`src/rtl/mux_op_sequencer_if.sv`:
```
// Handshake bundle between the sweep sequencer and its driver/collector.
// The slave side is the sequencer; the master side starts sweeps and returns res.
interface mux_op_sequencer_if #(
    parameter int DATA_W  = 8,
    parameter int OP_W    = 3,
    parameter int DWELL_W = 4
);
    logic               start;
    logic               abort;
    logic [DATA_W-1:0]  operand;
    logic [DWELL_W-1:0] dwell;
    logic [DATA_W-1:0]  mux_in;
    logic [OP_W-1:0]    mux_op;
    logic [DATA_W-1:0]  res;
    logic               sample_valid;
    logic [DATA_W-1:0]  sample_data;
    logic [DATA_W-1:0]  signature;
    logic               busy;
    logic               done;

    modport master (
        output start, abort, operand, dwell, res,
        input  mux_in, mux_op, sample_valid, sample_data,
        input  signature, busy, done
    );

    modport slave (
        input  start, abort, operand, dwell, res,
        output mux_in, mux_op, sample_valid, sample_data,
        output signature, busy, done
    );
endinterface

```
`src/rtl/mux_op_sequencer.sv`:
```
// Sweeps mux_op 0..7 over a latched operand and folds each result into a signature.
// Define SEQ_LFSR_EN to source mux_in from an internal LFSR instead of operand.
module mux_op_sequencer #(
    parameter int DATA_W  = 8,
    parameter int OP_W    = 3,
    parameter int DWELL_W = 4
) (
    input logic               clk,
    input logic               rst_n,
    mux_op_sequencer_if.slave bus
);
    localparam logic [1:0] S_IDLE   = 2'd0;
    localparam logic [1:0] S_DRIVE  = 2'd1;
    localparam logic [1:0] S_SAMPLE = 2'd2;
    localparam logic [1:0] S_DONE   = 2'd3;

    localparam logic [OP_W-1:0] OP_LAST = '1;

    logic [1:0]         state_q, state_d;
    logic [DWELL_W-1:0] cnt_q, cnt_d;
    logic [DWELL_W-1:0] reload_q, reload_d;
    logic [DATA_W-1:0]  in_q, in_d;
    logic [OP_W-1:0]    op_q, op_d;
    logic [DATA_W-1:0]  sdata_q, sdata_d;
    logic               svalid_q, svalid_d;
    logic [DATA_W-1:0]  sig_q, sig_d;

    logic [DWELL_W-1:0] dwell_m1;
    logic [DATA_W-1:0]  load_val;
    logic               accept;

    // dwell 0 behaves as dwell 1, so the reload value saturates at 0
    assign dwell_m1 = (bus.dwell == '0) ? '0
                    : bus.dwell - DWELL_W'(1);

    assign accept = (state_q == S_IDLE) && bus.start && !bus.abort;

`ifdef SEQ_LFSR_EN
    logic [7:0] lfsr_q, lfsr_d;

    assign load_val = DATA_W'(lfsr_q);

    always_comb begin
        lfsr_d = lfsr_q;
        if (accept)
            lfsr_d = {lfsr_q[6:0],
                      lfsr_q[7] ^ lfsr_q[5] ^ lfsr_q[4] ^ lfsr_q[3]};
    end

    always_ff @(posedge clk or negedge rst_n) begin
        if (!rst_n)
            lfsr_q <= 8'h01;
        else
            lfsr_q <= lfsr_d;
    end
`else
    assign load_val = bus.operand;
`endif

    always_comb begin
        state_d  = state_q;
        cnt_d    = cnt_q;
        reload_d = reload_q;
        in_d     = in_q;
        op_d     = op_q;
        sdata_d  = sdata_q;
        svalid_d = 1'b0;
        sig_d    = sig_q;
        unique case (state_q)
            S_IDLE: begin
                if (accept) begin
                    in_d     = load_val;
                    op_d     = '0;
                    sig_d    = '0;
                    reload_d = dwell_m1;
                    cnt_d    = dwell_m1;
                    state_d  = S_DRIVE;
                end
            end
            S_DRIVE: begin
                if (bus.abort) begin
                    op_d    = '0;
                    state_d = S_IDLE;
                end else if (cnt_q == '0) begin
                    state_d = S_SAMPLE;
                end else begin
                    cnt_d = cnt_q - DWELL_W'(1);
                end
            end
            S_SAMPLE: begin
                if (bus.abort) begin
                    op_d    = '0;
                    state_d = S_IDLE;
                end else begin
                    sdata_d  = bus.res;
                    svalid_d = 1'b1;
                    sig_d    = {sig_q[DATA_W-2:0], sig_q[DATA_W-1]}
                             ^ bus.res;
                    if (op_q == OP_LAST) begin
                        state_d = S_DONE;
                    end else begin
                        op_d    = op_q + OP_W'(1);
                        cnt_d   = reload_q;
                        state_d = S_DRIVE;
                    end
                end
            end
            S_DONE: begin
                state_d = S_IDLE;
            end
            default: begin
                state_d = S_IDLE;
            end
        endcase
    end

    always_ff @(posedge clk or negedge rst_n) begin
        if (!rst_n) begin
            state_q  <= S_IDLE;
            cnt_q    <= '0;
            reload_q <= '0;
            in_q     <= '0;
            op_q     <= '0;
            sdata_q  <= '0;
            svalid_q <= 1'b0;
            sig_q    <= '0;
        end else begin
            state_q  <= state_d;
            cnt_q    <= cnt_d;
            reload_q <= reload_d;
            in_q     <= in_d;
            op_q     <= op_d;
            sdata_q  <= sdata_d;
            svalid_q <= svalid_d;
            sig_q    <= sig_d;
        end
    end

    assign bus.mux_in       = in_q;
    assign bus.mux_op       = op_q;
    assign bus.sample_data  = sdata_q;
    assign bus.sample_valid = svalid_q;
    assign bus.signature    = sig_q;
    assign bus.busy         = (state_q == S_DRIVE) ||
                              (state_q == S_SAMPLE);
    assign bus.done         = (state_q == S_DONE);
endmodule

```
`src/flat_wrapper.sv`:
```
// flat-port wrapper written by rule: the top's interface ports become plain ports
module mux_op_sequencer_flat 
#(
    parameter int DATA_W  = 8,
    parameter int OP_W    = 3,
    parameter int DWELL_W = 4
)
  (clk, rst_n, bus_start, bus_abort, bus_operand, bus_dwell, bus_res, bus_mux_in, bus_mux_op, bus_sample_valid, bus_sample_data, bus_signature, bus_busy, bus_done);
  mux_op_sequencer_if #(.DATA_W(DATA_W), .OP_W(OP_W), .DWELL_W(DWELL_W)) bus_i ();
  input logic clk;
  input logic rst_n;
  input wire logic [$bits(bus_i.start)-1:0] bus_start;
  input wire logic [$bits(bus_i.abort)-1:0] bus_abort;
  input wire logic [$bits(bus_i.operand)-1:0] bus_operand;
  input wire logic [$bits(bus_i.dwell)-1:0] bus_dwell;
  input wire logic [$bits(bus_i.res)-1:0] bus_res;
  output wire logic [$bits(bus_i.mux_in)-1:0] bus_mux_in;
  output wire logic [$bits(bus_i.mux_op)-1:0] bus_mux_op;
  output wire logic [$bits(bus_i.sample_valid)-1:0] bus_sample_valid;
  output wire logic [$bits(bus_i.sample_data)-1:0] bus_sample_data;
  output wire logic [$bits(bus_i.signature)-1:0] bus_signature;
  output wire logic [$bits(bus_i.busy)-1:0] bus_busy;
  output wire logic [$bits(bus_i.done)-1:0] bus_done;
  assign bus_i.start = bus_start;
  assign bus_i.abort = bus_abort;
  assign bus_i.operand = bus_operand;
  assign bus_i.dwell = bus_dwell;
  assign bus_i.res = bus_res;
  assign bus_mux_in = bus_i.mux_in;
  assign bus_mux_op = bus_i.mux_op;
  assign bus_sample_valid = bus_i.sample_valid;
  assign bus_sample_data = bus_i.sample_data;
  assign bus_signature = bus_i.signature;
  assign bus_busy = bus_i.busy;
  assign bus_done = bus_i.done;
  mux_op_sequencer #(.DATA_W(DATA_W), .OP_W(OP_W), .DWELL_W(DWELL_W)) u_core (.clk(clk), .rst_n(rst_n), .bus(bus_i));
endmodule
```
`config.mk`:
```
export PLATFORM = asap7
export DESIGN_NAME = mux_op_sequencer_flat
export DESIGN_NICKNAME = d
export VERILOG_FILES = /design/src/rtl/mux_op_sequencer_if.sv /design/src/rtl/mux_op_sequencer.sv /design/src/flat_wrapper.sv
export SDC_FILE = /design/constraint.sdc
export NUM_CORES = 1
export LEC_CHECK = 0
export CAP_MARGIN = 30
export CORE_UTILIZATION = 45
export CORNER = TC
export DETAILED_ROUTE_END_ITERATION = 8
export DONT_BUFFER_PORTS = 1
export PLACE_DENSITY_LB_ADDON = 0.05
export SYNTH_ARGS = -nofsm -noshare
export SYNTH_HDL_FRONTEND = slang
export SYNTH_SLANG_ARGS = --single-unit
```
`constraint.sdc`:
```
# times in ps, capacitances in fF
create_clock -name clk -period 340 [get_ports clk]
set_input_delay 17 -clock clk [delete_from_list [all_inputs] [get_ports clk]]
set_output_delay 17 -clock clk [all_outputs]
set_load 2 [all_outputs]
```
`asap7_excerpts/config.mk`:
```
# Excerpt of asap7/config.mk
# A value set with ?= is a default, which the design's own settings replace.
export DONT_USE_CELLS          = *x1p*_ASAP7* *xp*_ASAP7*
export DONT_USE_CELLS          += SDF* ICG*
export MIN_ROUTING_LAYER       ?= M2
export MIN_CLK_ROUTING_LAYER   ?= M4
export MAX_ROUTING_LAYER       ?= M7
```
`asap7_excerpts/tech.lef`:
```
# Excerpt of asap7/lef/asap7_tech_1x_201209.lef
LAYER M1
  TYPE ROUTING ;
  DIRECTION VERTICAL ;
  PITCH 0.036 ;
  WIDTH 0.018 ;
END M1
LAYER M2
  TYPE ROUTING ;
  DIRECTION HORIZONTAL ;
  WIDTH 0.018 ;
  PITCH 0.045 0.036 ;
END M2
LAYER M3
  TYPE ROUTING ;
  DIRECTION VERTICAL ;
  PITCH 0.036 ;
  WIDTH 0.018 ;
END M3
LAYER M4
  TYPE ROUTING ;
  DIRECTION HORIZONTAL ;
  PITCH 0.048 ;
  WIDTH 0.024 ;
END M4
LAYER M5
  TYPE ROUTING ;
  DIRECTION VERTICAL ;
  PITCH 0.048 ;
  WIDTH 0.024 ;
END M5
LAYER M6
  TYPE ROUTING ;
  DIRECTION HORIZONTAL ;
  PITCH 0.064 ;
  WIDTH 0.032 ;
END M6
LAYER M7
  TYPE ROUTING ;
  DIRECTION VERTICAL ;
  PITCH 0.064 ;
  WIDTH 0.032 ;
  TYPE ROUTING ;
  DIRECTION VERTICAL ;
END M7
# Excerpt of asap7/lef/asap7sc7p5t_28_R_1x_220121a.lef
SITE asap7sc7p5t
  CLASS CORE ;
  SIZE 0.054 BY 0.270 ;
END asap7sc7p5t
```
`asap7_excerpts/setRC.tcl`:
```
# Excerpt of asap7/setRC.tcl
# Resistance in kohm and capacitance in fF, per um of wire. Final timing uses extracted values instead.
set_layer_rc -layer M2 -resistance 4.62311E-02 -capacitance 1.84542E-01
set_layer_rc -layer M3 -resistance 3.63251E-02 -capacitance 1.53955E-01
set_layer_rc -layer M4 -resistance 2.03083E-02 -capacitance 1.89434E-01
set_layer_rc -layer M5 -resistance 1.93005E-02 -capacitance 1.71593E-01
set_layer_rc -layer M6 -resistance 1.18619E-02 -capacitance 1.76146E-01
set_layer_rc -layer M7 -resistance 1.25311E-02 -capacitance 1.47030E-01
set_wire_rc -signal -resistance 3.23151E-02 -capacitance 1.73323E-01
set_wire_rc -clock -resistance 5.13971E-02 -capacitance 1.44549E-01
```
`asap7_excerpts/cells.lib`:
```
/* An excerpt, not the whole library; the values are those that the flow read. It holds, for a
   selection of cell families, the type with the most total area after synthesis of the first run.
   It also covers part of the worst setup path after synthesis of the first run. Delay tables are
   given for some arcs of that path. Of an arc's conditions, only those that set its delay on the
   path are kept. Units and nominal conditions, the same in each file, are given once. Everything
   else is left out. */
/* asap7/lib/NLDM/asap7sc7p5t_AO_RVT_TT_nldm_211120.lib.gz */
library (asap7sc7p5t_AO_RVT_TT_nldm_211120) {
  delay_model : table_lookup;
  capacitive_load_unit (1,ff);
  leakage_power_unit : "1pW";
  time_unit : "1ps";
  voltage_unit : "1V";
  nom_temperature : 25;
  nom_voltage : 0.7;
  operating_conditions (PVT_0P7V_25C) {
    process : 1;
    temperature : 25;
    voltage : 0.7;
  }
  lu_table_template (delay_template_7x7_x1) {
    variable_1 : input_net_transition;
    variable_2 : total_output_net_capacitance;
  }
  cell (AO21x1_ASAP7_75t_R) {
    area : 0.08748;
    leakage_power () {
      value : 121.333;
    }
    pin (Y) {
      direction : output;
      function : "(A1 * A2) + (B)";
    }
    pin (A1) {
      direction : input;
      capacitance : 0.556025;
      rise_capacitance : 0.556025;
      fall_capacitance : 0.547479;
    }
    pin (A2) {
      direction : input;
      capacitance : 0.57002;
      rise_capacitance : 0.57002;
      fall_capacitance : 0.56961;
    }
    pin (B) {
      direction : input;
      capacitance : 0.570737;
      rise_capacitance : 0.56451;
      fall_capacitance : 0.570737;
    }
  }
  cell (AOI22x1_ASAP7_75t_R) {
    area : 0.1458;
    pin (Y) {
      direction : output;
      function : "(!A1 * !B1) + (!A1 * !B2) + (!A2 * !B1) + (!A2 * !B2)";
      timing () {
        related_pin : "B2";
        timing_sense : negative_unate;
        timing_type : combinational;
        when : "(!A1 * A2 * B1)";
        cell_rise (delay_template_7x7_x1) {
          index_1 ("5, 10, 20, 40, 80, 160, 320");
          index_2 ("0.72, 1.44, 2.88, 5.76, 11.52, 23.04, 46.08");
          values ( \
            "12.093, 14.985, 20.6589, 31.8668, 54.1662, 98.6811, 187.648", \
            "13.3971, 16.3207, 22.0386, 33.2867, 55.6096, 100.148, 189.128", \
            "15.877, 18.8783, 24.6317, 35.9448, 58.3262, 102.937, 191.939", \
            "19.5424, 23.0954, 29.6523, 41.1379, 63.525, 108.169, 197.243", \
            "24.7335, 29.2888, 37.1477, 50.695, 74.3134, 118.861, 208.161", \
            "31.8711, 37.8315, 48.0576, 65.0085, 92.8201, 140.552, 229.658", \
            "41.9652, 49.9257, 63.3174, 85.2802, 120.18, 177.503, 273.141" \
          );
        }
      }
    }
    pin (A1) {
      direction : input;
      capacitance : 1.07125;
      rise_capacitance : 1.07125;
      fall_capacitance : 1.05369;
    }
    pin (A2) {
      direction : input;
      capacitance : 1.20547;
      rise_capacitance : 1.20541;
      fall_capacitance : 1.20547;
    }
    pin (B1) {
      direction : input;
      capacitance : 0.977455;
      rise_capacitance : 0.977455;
      fall_capacitance : 0.976512;
    }
    pin (B2) {
      direction : input;
      capacitance : 1.12135;
      rise_capacitance : 1.10734;
      fall_capacitance : 1.12135;
    }
  }
}
/* asap7/lib/NLDM/asap7sc7p5t_INVBUF_RVT_TT_nldm_220122.lib.gz */
library (asap7sc7p5t_INVBUF_RVT_TT_nldm_211120) {
  lu_table_template (delay_template_7x7_x1) {
    variable_1 : input_net_transition;
    variable_2 : total_output_net_capacitance;
  }
  cell (BUFx6f_ASAP7_75t_R) {
    area : 0.1458;
    pin (Y) {
      direction : output;
      function : "A";
      timing () {
        related_pin : "A";
        timing_sense : positive_unate;
        timing_type : combinational;
        cell_fall (delay_template_7x7_x1) {
          index_1 ("5, 10, 20, 40, 80, 160, 320");
          index_2 ("2.88, 5.76, 11.52, 23.04, 46.08, 92.16, 184.32");
          values ( \
            "15.8558, 18.1043, 21.8641, 28.5753, 41.4033, 66.7055, 117.228", \
            "17.6858, 19.9362, 23.7036, 30.4251, 43.2495, 68.5685, 119.083", \
            "21.2604, 23.4789, 27.2467, 33.9522, 46.7578, 72.028, 122.543", \
            "27.2737, 29.6023, 33.501, 40.2615, 53.0502, 78.4474, 128.971", \
            "35.5785, 38.1133, 42.1747, 49.1103, 61.9839, 87.2891, 137.748", \
            "46.8189, 49.6562, 54.0969, 61.3466, 74.2953, 99.6163, 150.213", \
            "62.2754, 65.5446, 70.569, 78.3292, 91.6669, 116.761, 167" \
          );
        }
      }
    }
    pin (A) {
      direction : input;
      capacitance : 1.20287;
      rise_capacitance : 1.20169;
      fall_capacitance : 1.20287;
    }
  }
}
/* asap7/lib/NLDM/asap7sc7p5t_OA_RVT_TT_nldm_211120.lib.gz */
library (asap7sc7p5t_OA_RVT_TT_nldm_211120) {
  lu_table_template (delay_template_7x7_x1) {
    variable_1 : input_net_transition;
    variable_2 : total_output_net_capacitance;
  }
  cell (OA211x2_ASAP7_75t_R) {
    area : 0.11664;
    pin (Y) {
      direction : output;
      function : "(A1 * B * C) + (A2 * B * C)";
      timing () {
        related_pin : "C";
        timing_sense : positive_unate;
        timing_type : combinational;
        when : "(A1 * A2 * B)";
        cell_fall (delay_template_7x7_x1) {
          index_1 ("5, 10, 20, 40, 80, 160, 320");
          index_2 ("1.44, 2.88, 5.76, 11.52, 23.04, 46.08, 92.16");
          values ( \
            "37.0058, 41.0607, 47.5157, 58.1901, 77.7215, 115.512, 190.652", \
            "38.6479, 42.7264, 49.1665, 59.8445, 79.4002, 117.215, 192.336", \
            "42.104, 46.1781, 52.5883, 63.3702, 82.926, 120.724, 195.861", \
            "49.774, 53.8421, 60.2916, 71.0875, 90.6308, 128.458, 203.58", \
            "64.0913, 68.2256, 74.6866, 85.4773, 104.973, 142.811, 217.838", \
            "86.499, 91.0953, 98.195, 109.334, 129.061, 166.855, 241.953", \
            "118.42, 123.889, 131.769, 143.737, 163.894, 201.632, 276.585" \
          );
        }
      }
    }
    pin (A1) {
      direction : input;
      capacitance : 0.488092;
      rise_capacitance : 0.483123;
      fall_capacitance : 0.488092;
    }
    pin (A2) {
      direction : input;
      capacitance : 0.516908;
      rise_capacitance : 0.516651;
      fall_capacitance : 0.516908;
    }
    pin (B) {
      direction : input;
      capacitance : 0.393812;
      rise_capacitance : 0.393812;
      fall_capacitance : 0.387549;
    }
    pin (C) {
      direction : input;
      capacitance : 0.404454;
      rise_capacitance : 0.404454;
      fall_capacitance : 0.395856;
    }
  }
}
/* asap7/lib/NLDM/asap7sc7p5t_SEQ_RVT_TT_nldm_220123.lib */
library (asap7sc7p5t_SEQ_RVT_TT_nldm_220123) {
  cell (DFFASRHQNx1_ASAP7_75t_R) {
    area : 0.37908;
    leakage_power () {
      value : 288.555;
    }
    pin (QN) {
      direction : output;
      function : "IQN";
    }
    pin (CLK) {
      direction : input;
      capacitance : 0.462899;
      rise_capacitance : 0.462899;
      fall_capacitance : 0.461096;
    }
    pin (D) {
      direction : input;
      capacitance : 0.561679;
      rise_capacitance : 0.561679;
      fall_capacitance : 0.558755;
    }
    pin (RESETN) {
      direction : input;
      capacitance : 0.73979;
      rise_capacitance : 0.73979;
      fall_capacitance : 0.737324;
    }
    pin (SETN) {
      direction : input;
      capacitance : 1.07945;
      rise_capacitance : 1.07724;
      fall_capacitance : 1.07945;
    }
    ff (IQN,IQNN) {
      clear : "!SETN";
      clocked_on : "CLK";
      next_state : "!D";
      preset : "!RESETN";
    }
  }
}
/* asap7/lib/NLDM/asap7sc7p5t_SIMPLE_RVT_TT_nldm_211120.lib.gz */
library (asap7sc7p5t_SIMPLE_RVT_TT_nldm_211120) {
  cell (AND2x2_ASAP7_75t_R) {
    area : 0.08748;
    leakage_power () {
      value : 149.786;
    }
    pin (Y) {
      direction : output;
      function : "(A * B)";
    }
    pin (A) {
      direction : input;
      capacitance : 0.483326;
      rise_capacitance : 0.483326;
      fall_capacitance : 0.470103;
    }
    pin (B) {
      direction : input;
      capacitance : 0.526322;
      rise_capacitance : 0.526025;
      fall_capacitance : 0.526322;
    }
  }
}
```
# --- The excerpt's cells in the synthesized netlist of the first run ---
synth_cells_by_type:
  columns: ["cell", "n", "area_um2"]
  rows:
  - ["DFFASRHQNx1", 38, 14.405]
  - ["AO21x1", 23, 2.012]
  - ["AND2x2", 20, 1.750]
  - ["BUFx6f", 2, 0.292]
  - ["AOI22x1", 1, 0.146]
  - ["OA211x2", 1, 0.117]
  - ["other types (22)", 120, 10.585]
  - ["all cells", 205, 29.306]

# --- Cell delays on the worst setup path before layout of the first run ---
# Ideal clock, no wire load.
synth_path_start:
  path_kind: "register -> register"
  launch_clock_arrival_ps: 0.0
synth_arcs:
  columns: ["cell", "arc", "edge_in_out", "input_slew_ps", "output_load_fF", "cell_delay_ps"]
  rows:
  - ["DFFASRHQNx1", "CLK to QN", "rise to fall", 0.0, 1.20, 54.5]
  - ["BUFx6f", "A to Y", "fall to fall", 25.6, 5.69, 25.1]
  - ["OA211x2", "C to Y", "fall to fall", 11.6, 1.20, 38.5]
  - ["BUFx6f", "A to Y", "fall to fall", 14.8, 11.34, 25.3]
  - ["AOI22x1", "B2 to Y", "fall to rise", 17.6, 5.82, 35.5]
  - ["INVx1", "A to Y", "rise to fall", 60.6, 0.95, 17.1]
  - ["OAI21x1", "A2 to Y", "fall to rise", 19.4, 0.56, 13.4]
synth_capture:
  arrival_time_ps: 209.5
  t_required_ps: 311.8
  path_slack_ps: 102.4

==> results.yml, run 1 <==
floorplanning:
  die_area_um2: 101
  start_util_pct: 46.8
  die_y_um: 10.1
  die_w_um: 10.1
  core-area_um2: 62.6
  io_pins: 54
  rows: 29
flow_run:
  drv_cap: 0
clock_tree:
  htreeDepth: 2
  clock_path_buffers: 2
  clkLatencyLatePin_ps: 54
  clockRootBuffer: "BUFx2"
  cts_sinks: 38
  cts.repair.resized: 0
  clk_pin_slew_ps: 37
  cts_tree: "built"
  cts_made_buffers: 5
place:
  dp_hpwl_um: 404
  place.gp.congestion: 0.516
  portBuffers: 0
setup_path:
  path_class: "reg -> reg"
  rrSetupSlack_ps: 57
  crit_family: "simple AND/OR/NAND/NOR gates"
  worst_setup_path_start_kind: "flop"
  regToRegStartpoint: "u_core.state_q[1]"
  cp.required_ps: 377
  cpPeakStageDelay_ps: 98
  cp_slowest_cell: "DFFASRHQNx1"
  crit_arrival_ps: 320
  critPathLaunch: "u_core.state_q[1]"
  worst-path-max-fanout: 11
  crit_chain: "OR3x1 > INVx2 > NAND2x1 > AND4x1 > NOR2x1"
  end_kind: "flop"
  cp_num_buf_inv: 1
yosys:
  netlist_top_cells_area: "DFFASRHQNx1 (49%), AO21x1 (6.9%), AND2x2 (6.0%), INVx1 (5.8%), XOR2x2 (4.9%)"
  synth_area_leader_cell: "DFFASRHQNx1"
  syn_avg_cell_area_um2: 0.143
  synth.distinct_cells: 28
  syn_inst: 205
  yosys_warnings: 1
  synthesis.area_um2: 29.3
  ys_seq_area_share_pct: 49.2
  netlist.area_leader.share_pct: 49.2
  synth-seq-cells: 38
final_layout:
  seq_area_um2: 14.4
  syn2layout_area_growth_pct: 25.8
  fin_nets: 322
  antenna_cells: 0
  final_util_pct: 58.9
  final_common_cell: "BUFx2"
  layout_common_cells: "BUFx2 (59), INVx1 (39), DFFASRHQNx1 (38), TIEHIx1 (38), AO21x1 (23)"
  multi_input_area_um2: 12.2
  drive_gt1_share_pct: 36.8
  fillerInstances: 335
grt:
  grt_max_degree: 39
  grt_usage_pct: 7.46
  overflow: 0
  grt_first_pass_wirelength_um: 966
  grt_pass1_vias: 2085
sta:
  drv_slew: 0
  fin_crit_ps: 283
  clock_skew_ps: 5.40
  rsz0062_at_grt: "no"
  slew_headroom_pct: 47.9
  worstMarginPinSlew_ps: 167
  post-route-period-util_pct: 83.2
  fin_setup_tns_ps: 0
  setup_violations: 0
  hold_violations: 0
  max_freq_ghz: 3.53
route:
  dr.pass1.iters: 2
  drc: 0
  drt_iter0_drc: 49
  wl_um: 583
  via_per_inst: 5.87
  wl_m4_um: 55
  post_drt_wl_per_cell_um: 1.63
  drt.antenna.violating_nets: 0
  wl_m3_um: 285
  via_count: 2095
  m2_length_um: 212
power_and_ir_drop:
  vdd_drop_max_mv: 2.30
  pwr_density_cell_nw_per_um2: 13300
  p_leak_nw: 24.2
  fin_total_pwr_uw: 490
outcome:
  outcome: "finished clean"
min_path:
  hold_path.startpoint: "bus_start"
  hp-class: "in -> reg"
==> worst paths after layout <==
check | end | depth (start not counted)
max in group asynchronous | u_core.bus.signature[5] | 2
hold / removal | u_core.bus.mux_op[0] | 4
setup reg to reg | u_core.bus.mux_op[1] | 5
setup / recovery | u_core.bus.mux_op[1] | 5
min in group asynchronous | u_core.cnt_q[2] | 2
hold reg to reg | u_core.bus.mux_op[2] | 1
==> power by group <==
group	total (mW)	internal, mW	switching [mW]	leakage, nW
combinational	0.195	0.0941	0.100	17.0
clock	0.0842	0.0385	0.0457	0.989
sequential	0.211	0.178	0.0326	6.25
==> sequential cells by signal (all words and copies together) (netlist names) <==
signal,count
u_core.bus.mux_in,8
u_core.bus.mux_op,3
u_core.bus.sample_data,8
u_core.bus.sample_valid,1
u_core.bus.signature,8
u_core.cnt_q,4
u_core.reload_q,4
u_core.state_q,2
==> logic make-up after synthesis <==
logic type             synth area share (%)
AO/OA/AOI/OAI                          20.7
XOR/XNOR                               5.47
buffers and inverters                  9.05
flip-flops                             49.2
other                                 0.149
AND/OR/NAND/NOR                        15.5
==> worst register-to-register path, stage by stage, from the launching register on <==
cell,delay (ps)
DFFASRHQNx1,98
OR3x1,72
INVx2,41
NAND2x1,21
AND4x1,24
NOR2x1,11
==> cell usage after synthesis (all sizes together) <==
cell type,n
AO32,1
AOI221,1
INV,42
AO21,23
OR3,6
OA211,1
AO22,1
AOI21,3
AND2,20
AOI22,1
NOR2,5
OAI22,8
DFFASRHQN,38
AND3,5
AND4,2
OR2,2
OR4,3
OA21,9
XNOR2,1
XOR2,9
NAND2,8
TIEHI,1
AO221,3
BUF,8
OAI21,4
==> timing repair <==
action / CTS / global route
endpoints found under the hold margin: 71 / 1
setup buffers: 0 / 0
hold buffers: 52 / 2
==> metrics by stage <==
stage | cells | hold WS [ps] | area (um2) | setup slack, ps
5_1_grt | 357 | 1.57 | 36.9 | 46.8
3_5_place_dp | 295 | -3.49 | 32.1 | 62.8
6_report | 357 | 2.43 | 36.9 | 57.0
2_1_floorplan | 242 | -4.16 | 30.9 | 102
4_1_cts | 355 | 1.04 | 36.7 | 56.0
3_3_place_gp | 295 | -3.44 | 32.1 | 66.8
==> layout make-up <==
type / count / area share, %
Clock buffer: 7 / 2.02
Clock inverter: 1 / 0.237
Inverter: 42 / 5.10
Multi-Input combinational cell: 116 / 33.1
Sequential cell: 38 / 39.1
Tap cell: 58 / 4.59
Tie cell: 38 / 4.51
Timing Repair Buffer: 57 / 11.4
==> metal layers <==
metal	track usage [%]	vias up	share of wire, %
M2	15.7	1146	36
M6	0	0	0
M4	2.64	35	9.4
M5	2.11	0	5.1
M3	15.8	106	49
M7	0	-	0
M1	-	808	-
No activity file was read; power rests on OpenSTA's default activity.
==> run 2, diff against run 1 <==
==> constraint.sdc (replaced) <==
# times in ps, capacitances in fF
create_clock -name clk -period 250 [get_ports clk]
set_input_delay 12.5 -clock clk [delete_from_list [all_inputs] [get_ports clk]]
set_output_delay 12.5 -clock clk [all_outputs]
set_load 2 [all_outputs]
==> run 2 against run 1 <==
Total power increased by 35%. Wire length shrank 1.7%. Sequential cell count did not move. Clock skew is 0.73 ps lower. Die area unchanged. Global-route usage shrank 0.30 points. Sequential power rose by 31%. Final cell count increased by 2.5%. Via count is 3.1% higher. Design area grew 1.9%. Combinational power grew 50%. Largest power group is now combinational logic.
==> results.yml, run 2 (synthesis results as in run 1) <==
final_layout:
  antenna_cells: 0
  syn2layout_area_growth_pct: 28.3
  final_cells: 366
  final_common_cell: "BUFx2"
  fillerInstances: 355
  layout_common_cells: "BUFx2 (59), INVx1 (39), DFFASRHQNx1 (38), TIEHIx1 (38), AO21x1 (23)"
  fin_nets: 332
  drive_gt1_share_pct: 38.6
place:
  portBuffers: 0
  place.gp.congestion: 0.519
  dpl_worst_slack_ps: 11.2
  dp_cells: 302
  dp_hpwl_um: 403
floorplanning:
  rows: 29
  core-area_um2: 62.6
  start_util_pct: 46.8
  die_area_um2: 101
  die_w_um: 10.1
  die_y_um: 10.1
  io_pins: 54
grt:
  grt_pass1_vias: 2030
  grt_max_degree: 39
  grt_usage_pct: 7.16
  grt_first_pass_wirelength_um: 915
  overflow: 0
sta:
  slew_headroom_pct: 48.3
  rsz0062_at_grt: "no"
  worstMarginPinSlew_ps: 166
  post-route-period-util_pct: 96.2
  setup_violations: 0
  fin_crit_ps: 240
  max_freq_ghz: 4.16
  clock_skew_ps: 4.67
  hold_violations: 0
  drv_slew: 0
  setup_ws_ps: 9.61
  fin_setup_tns_ps: 0
power_and_ir_drop:
  vdd_drop_max_mv: 4.04
  p_leak_nw: 25.1
  fin_total_pwr_uw: 663
  pwr_density_cell_nw_per_um2: 17600
setup_path:
  cpPeakStageDelay_ps: 75
  cp-endpoint: "u_core.cnt_q[2]"
  crit_family: "compound AO/OA/AOI/OAI gates"
  worst_r2r_path_depth: 4
  path_depth: 4
  path_class: "reg -> reg"
  worst_setup_path_start_kind: "flop"
  worst-path-max-fanout: 8
  crit_arrival_ps: 276
  cp_slowest_cell: "DFFASRHQNx1"
  end_kind: "flop"
  rrSetupSlack_ps: 10
  critPathLaunch: "u_core.state_q[1]"
  cp.required_ps: 286
  crit_chain: "BUFx3 > OR4x1 > AOI22x1 > OA21x2"
  cp_num_buf_inv: 1
  reg2reg_to: "u_core.cnt_q[2]"
  regToRegStartpoint: "u_core.state_q[1]"
clock_tree:
  clock_path_buffers: 2
  cts_tree: "built"
  htreeDepth: 2
  clkLatencyLatePin_ps: 52
  clk_pin_slew_ps: 35
  cts_sinks: 38
  cts_made_buffers: 5
  clockRootBuffer: "BUFx2"
route:
  drt.antenna.violating_nets: 0
  dr.pass1.iters: 3
  drc: 0
  via_per_inst: 5.90
  post_drt_wl_per_cell_um: 1.57
  drt_iter0_drc: 44
  wl_um: 573
  via_count: 2159
outcome:
  outcome: "finished clean"
flow_run:
  drv_cap: 0
min_path:
  hp-class: "in -> async"
## run 2: how the worst min path moves through the flow
stage | end | slack, ps | cells after the start
3_5_place_dp | u_core.reload_q[0] | -8 | 0
4_1_cts | u_core.bus.mux_op[0] | 0.04 | 4
3_3_place_gp | u_core.reload_q[3] | -8 | 0
6_report | u_core.cnt_q[3] | 2 | 2
2_1_floorplan | u_core.bus.mux_in[0] | -9 | 0
5_1_grt | u_core.cnt_q[0] | 2 | 4
## run 2: what timing repair did
| action | CTS | global route |
|---|---|---|
| setup endpoints to repair | 0 | 3 |
| gates resized for setup | 0 | 1 |
| setup buffers | 0 | 3 |
| hold buffers | 53 | 1 |
| endpoints found under the hold margin | 76 | 1 |
## run 2: layout make-up
class | instances | area (um2) | share of cell area, %
multi-input cells | 116 | 12.3 | 32.6
flip-flops and latches | 38 | 14.4 | 38.3
tie cells | 38 | 1.66 | 4.42
clock inverters | 1 | 0.0729 | 0.194
clock buffers | 6 | 0.539 | 1.44
well taps | 58 | 1.69 | 4.50
repair buffers | 67 | 5.07 | 13.5
inverters | 42 | 1.88 | 5.00
## run 2: per-stage QoR
step                utilization (%)  area [um2]  hold WS (ps)
floorplan                         -        30.9         -8.66
finish                         60.1        37.6          1.83
global placement               52.3        32.7         -8.02
global route                   60.1        37.6          1.70
CTS                            59.4        37.2        0.0360
detailed placement             52.3        32.7         -8.05
## run 2: layer usage
metal,routed length [um],track usage (%)
M2,217,15.0
M3,269,15.0
M4,54,2.84
M5,30,2.07
M6,0,0
M7,0,0
## run 2: report_power, final
| part | internal (mW) | switching, mW |
|---|---|---|
| Clock | 0.0355 | 0.0574 |
| Combinational | 0.142 | 0.151 |
| Sequential | 0.243 | 0.0346 |
| Total | 0.420 | 0.242 |
## run 2: worst reg2reg max path, stage delays in order (launching register included)
cell and delay, ps:
DFFASRHQNx1 75, BUFx3 27, OR4x1 47, AOI22x1 41
OA21x2 35
==> run 3, diff against run 2 <==
--- a/config.mk
+++ b/config.mk
@@ -5,6 +5,7 @@
 export SDC_FILE = /design/constraint.sdc
 export NUM_CORES = 1
 export LEC_CHECK = 0
+export ABC_AREA = 1
 export CAP_MARGIN = 30
 export CORE_UTILIZATION = 45
 export CORNER = TC
==> run 3 against run 2 <==
Sequential share of layout area fell by 1.8 points. Critical path depth rose by 4. First-iteration DRC count fell by 20%. Global-route usage fell by 0.11 points. Core utilization fell by 0.74 points. Critical path type unchanged.
==> results.yml, run 3 <==
outcome:
  outcome: "finished clean"
yosys:
  synth.distinct_cells: 27
  synth-seq-cells: 38
  synthSimpleGateAreaFrac_pct: 17.1
  netlist_top_cells_area: "DFFASRHQNx1 (47%), NOR2x1 (7.4%), OAI21x1 (6.5%), INVx1 (5.6%), AO21x1 (5.4%)"
  netlist.area_leader.share_pct: 47.1
  synthTopCellsByCount: "INVx1 (39), DFFASRHQNx1 (38), NOR2x1 (26)"
  ys.flop_type: "DFFASRHQNx1"
  synth-async-reset-ratio_pct: 100
  ys_seq_area_share_pct: 47.1
  synthXorXnorAreaFrac_pct: 6.29
  synthesis.area_um2: 30.6
  syn_avg_cell_area_um2: 0.145
  syn_inst: 211
  synth_comb_area_leader: "compound AO/OA/AOI/OAI gates"
  synth_area_leader_cell: "DFFASRHQNx1"
  yosys_warnings: 1
  yosys.cell_count.top_type: "INVx1"
  synthAdderAreaFrac_pct: 0
  synth_compound_area_share_pct: 21.2
grt:
  grt_usage_pct: 7.05
  overflow: 0
  grt_max_degree: 39
  grt_first_pass_wirelength_um: 927
  busiest_layer: "M2"
  use_m2_pct: 15.3
  grt_pass1_vias: 2153
  m3_usage_pct: 13.8
  grt_use_m4_pct: 3.13
power_and_ir_drop:
  sequentialPowerShare_pct: 37.7
  power_frac_clock_pct: 12.2
  p_leak_nw: 25.2
  p_comb_share_pct: 50.1
  p_int_uw: 542
  p_sw_share_pct: 41.4
  vdd_drop_max_mv: 4.43
  pwr_density_cell_nw_per_um2: 23400
  power.switching_uw: 382
route:
  dr.pass1.iters: 3
  wl_um: 554
  drt_iter0_drc: 35
  via_per_inst: 5.56
  post_drt_wl_per_cell_um: 1.46
  via_count: 2108
  drc: 0
  drt.antenna.violating_nets: 0
setup_path:
  reg2reg_to: "u_core.bus.sample_data[7]"
  worst_setup_path_start_kind: "flop"
  worst_r2r_path_depth: 8
  worst-path-max-fanout: 10
  rrSetupSlack_ps: 10
  path_class: "reg -> reg"
  crit_chain: "BUFx6f > INVx3 > NAND2x2 > NOR2x2 > BUFx3 > NOR2x1 > AO21x1 > BUFx2"
  cpPeakStageDelay_ps: 69
  cp_slowest_cell: "DFFASRHQNx1"
  regToRegStartpoint: "u_core.state_q[1]"
  crit_arrival_ps: 282
  end_kind: "flop"
  cp.required_ps: 292
sta:
  drv_slew: 0
  hold_violations: 0
  setup_ws_ps: 10.2
  fin_crit_ps: 240
  rsz0062_at_grt: "yes"
  post-route-period-util_pct: 95.9
  hold_ws_ps: 0.383
  setup_violations: 0
  slew_headroom_pct: 48.2
  max_freq_ghz: 4.17
  clock_skew_ps: 5.82
  worstMarginPinSlew_ps: 166
final_layout:
  final_util_pct: 59.3
  drive_gt1_share_pct: 35.1
  syn2layout_area_growth_pct: 29.0
  fin_nets: 342
  layout_common_cells: "BUFx2 (65), INVx1 (39), DFFASRHQNx1 (38), TIEHIx1 (38), NOR2x1 (26)"
  final_area_um2: 39.4
  antenna_cells: 0
  final_common_cell: "BUFx2"
clock_tree:
  clkLatencyLatePin_ps: 53
  clockRootBuffer: "BUFx2"
  cts_sinks: 38
  cts_tree: "built"
  clock_path_buffers: 2
  cts_made_buffers: 5
  clk_pin_slew_ps: 36
  htreeDepth: 2
  cts.repair.resized: 0
place:
  place.gp.congestion: 0.546
  dp_hpwl_um: 387
  dpl_worst_slack_ps: 8.03
  post_dp_cell_area_um2: 34.1
  portBuffers: 0
floorplanning:
  start_util_pct: 46.0
  die_y_um: 10.2
  core-area_um2: 66.5
  die_area_um2: 105
  io_pins: 54
  die_w_um: 10.2
  rows: 30
flow_run:
  drv_cap: 0
min_path:
  hp-class: "in -> async"
[run 3: cell count changes after synthesis, sizes merged, moves of 4 or more]
cell and change:
OAI21 +13, AND2 -15, AO22 +7, AOI21 +8
OAI22 -6, NAND2 +4, XOR2 -5, XNOR2 +7
OR3 -4, OA21 -9, NOR2 +25
[run 3: final cells by class]
type / instances / area [um2]
Tie cell: 38 / 1.66
Timing Repair Buffer: 68 / 5.21
Inverter: 43 / 1.95
Multi-Input combinational cell: 124 / 13.6
Fill cell: 383 / 27.0
Clock buffer: 8 / 0.816
Sequential cell: 38 / 14.4
Tap cell: 60 / 1.75
[run 3: logic make-up (layout without fill, tap and decap cells)]
kind of cell,Yosys count,after routing
AND/OR/NAND/NOR,54,54
buffers and inverters,48,119
AO/OA/AOI/OAI,58,58
XOR/XNOR,12,12
flip-flops,38,38
other,1,38
[run 3: how the worst max path moves through the flow]
stage / from / end / slack, ps / cells past startpoint
2_1_floorplan: u_core.state_q[1] / u_core.bus.mux_op[0] / 13 / 7
3_3_place_gp: u_core.state_q[0] / u_core.cnt_q[1] / 12 / 6
3_5_place_dp: u_core.state_q[0] / u_core.cnt_q[0] / 8 / 6
4_1_cts: u_core.state_q[1] / bus_busy / 8 / 4
5_1_grt: u_core.state_q[1] / bus_busy / -0.1 / 4
6_report: u_core.state_q[1] / u_core.bus.sample_data[7] / 10 / 8
[run 3: routing by layer]
layer | wire [um] | vias to the layer above
M1 | - | 836
M2 | 211 | 1134
M3 | 263 | 102
M4 | 51 | 36
M5 | 27 | 0
M6 | 0 | 0
M7 | 0 | -
[run 3: critical path, delay by kind of cell, from the launching register on]
family,cells,cell delay (ps)
AND/OR/NAND/NOR,3,57
AO/OA/AOI/OAI,1,17
buffers and inverters,4,83
flip-flops,1,69
[run 3: timing repair]
item | 4_1_cts | 5_1_grt
setup endpoints to repair | 1 | 8
hold buffers | 58 | 0
hold endpoints to repair | 75 | 0
cloned | 0 | 1
setup buffers | 2 | 0
[run 3: stage by stage]
step	std cells	power, mW	setup TNS (ps)
2_1_floorplan	248	0.731	0
3_3_place_gp	310	0.782	0
3_5_place_dp	310	0.783	0
4_1_cts	378	0.929	0
5_1_grt	379	0.964	-0.106
6_report	379	0.925	0
[run 3: power groups by stage]
stage | sequential (mW) | combinational [mW] | clock [mW]
4_1_cts | 0.349 | 0.465 | 0.115
6_report | 0.349 | 0.463 | 0.113
3_3_place_gp | 0.357 | 0.425 | 0
3_5_place_dp | 0.357 | 0.425 | 0
2_1_floorplan | 0.353 | 0.378 | 0
5_1_grt | 0.355 | 0.491 | 0.119
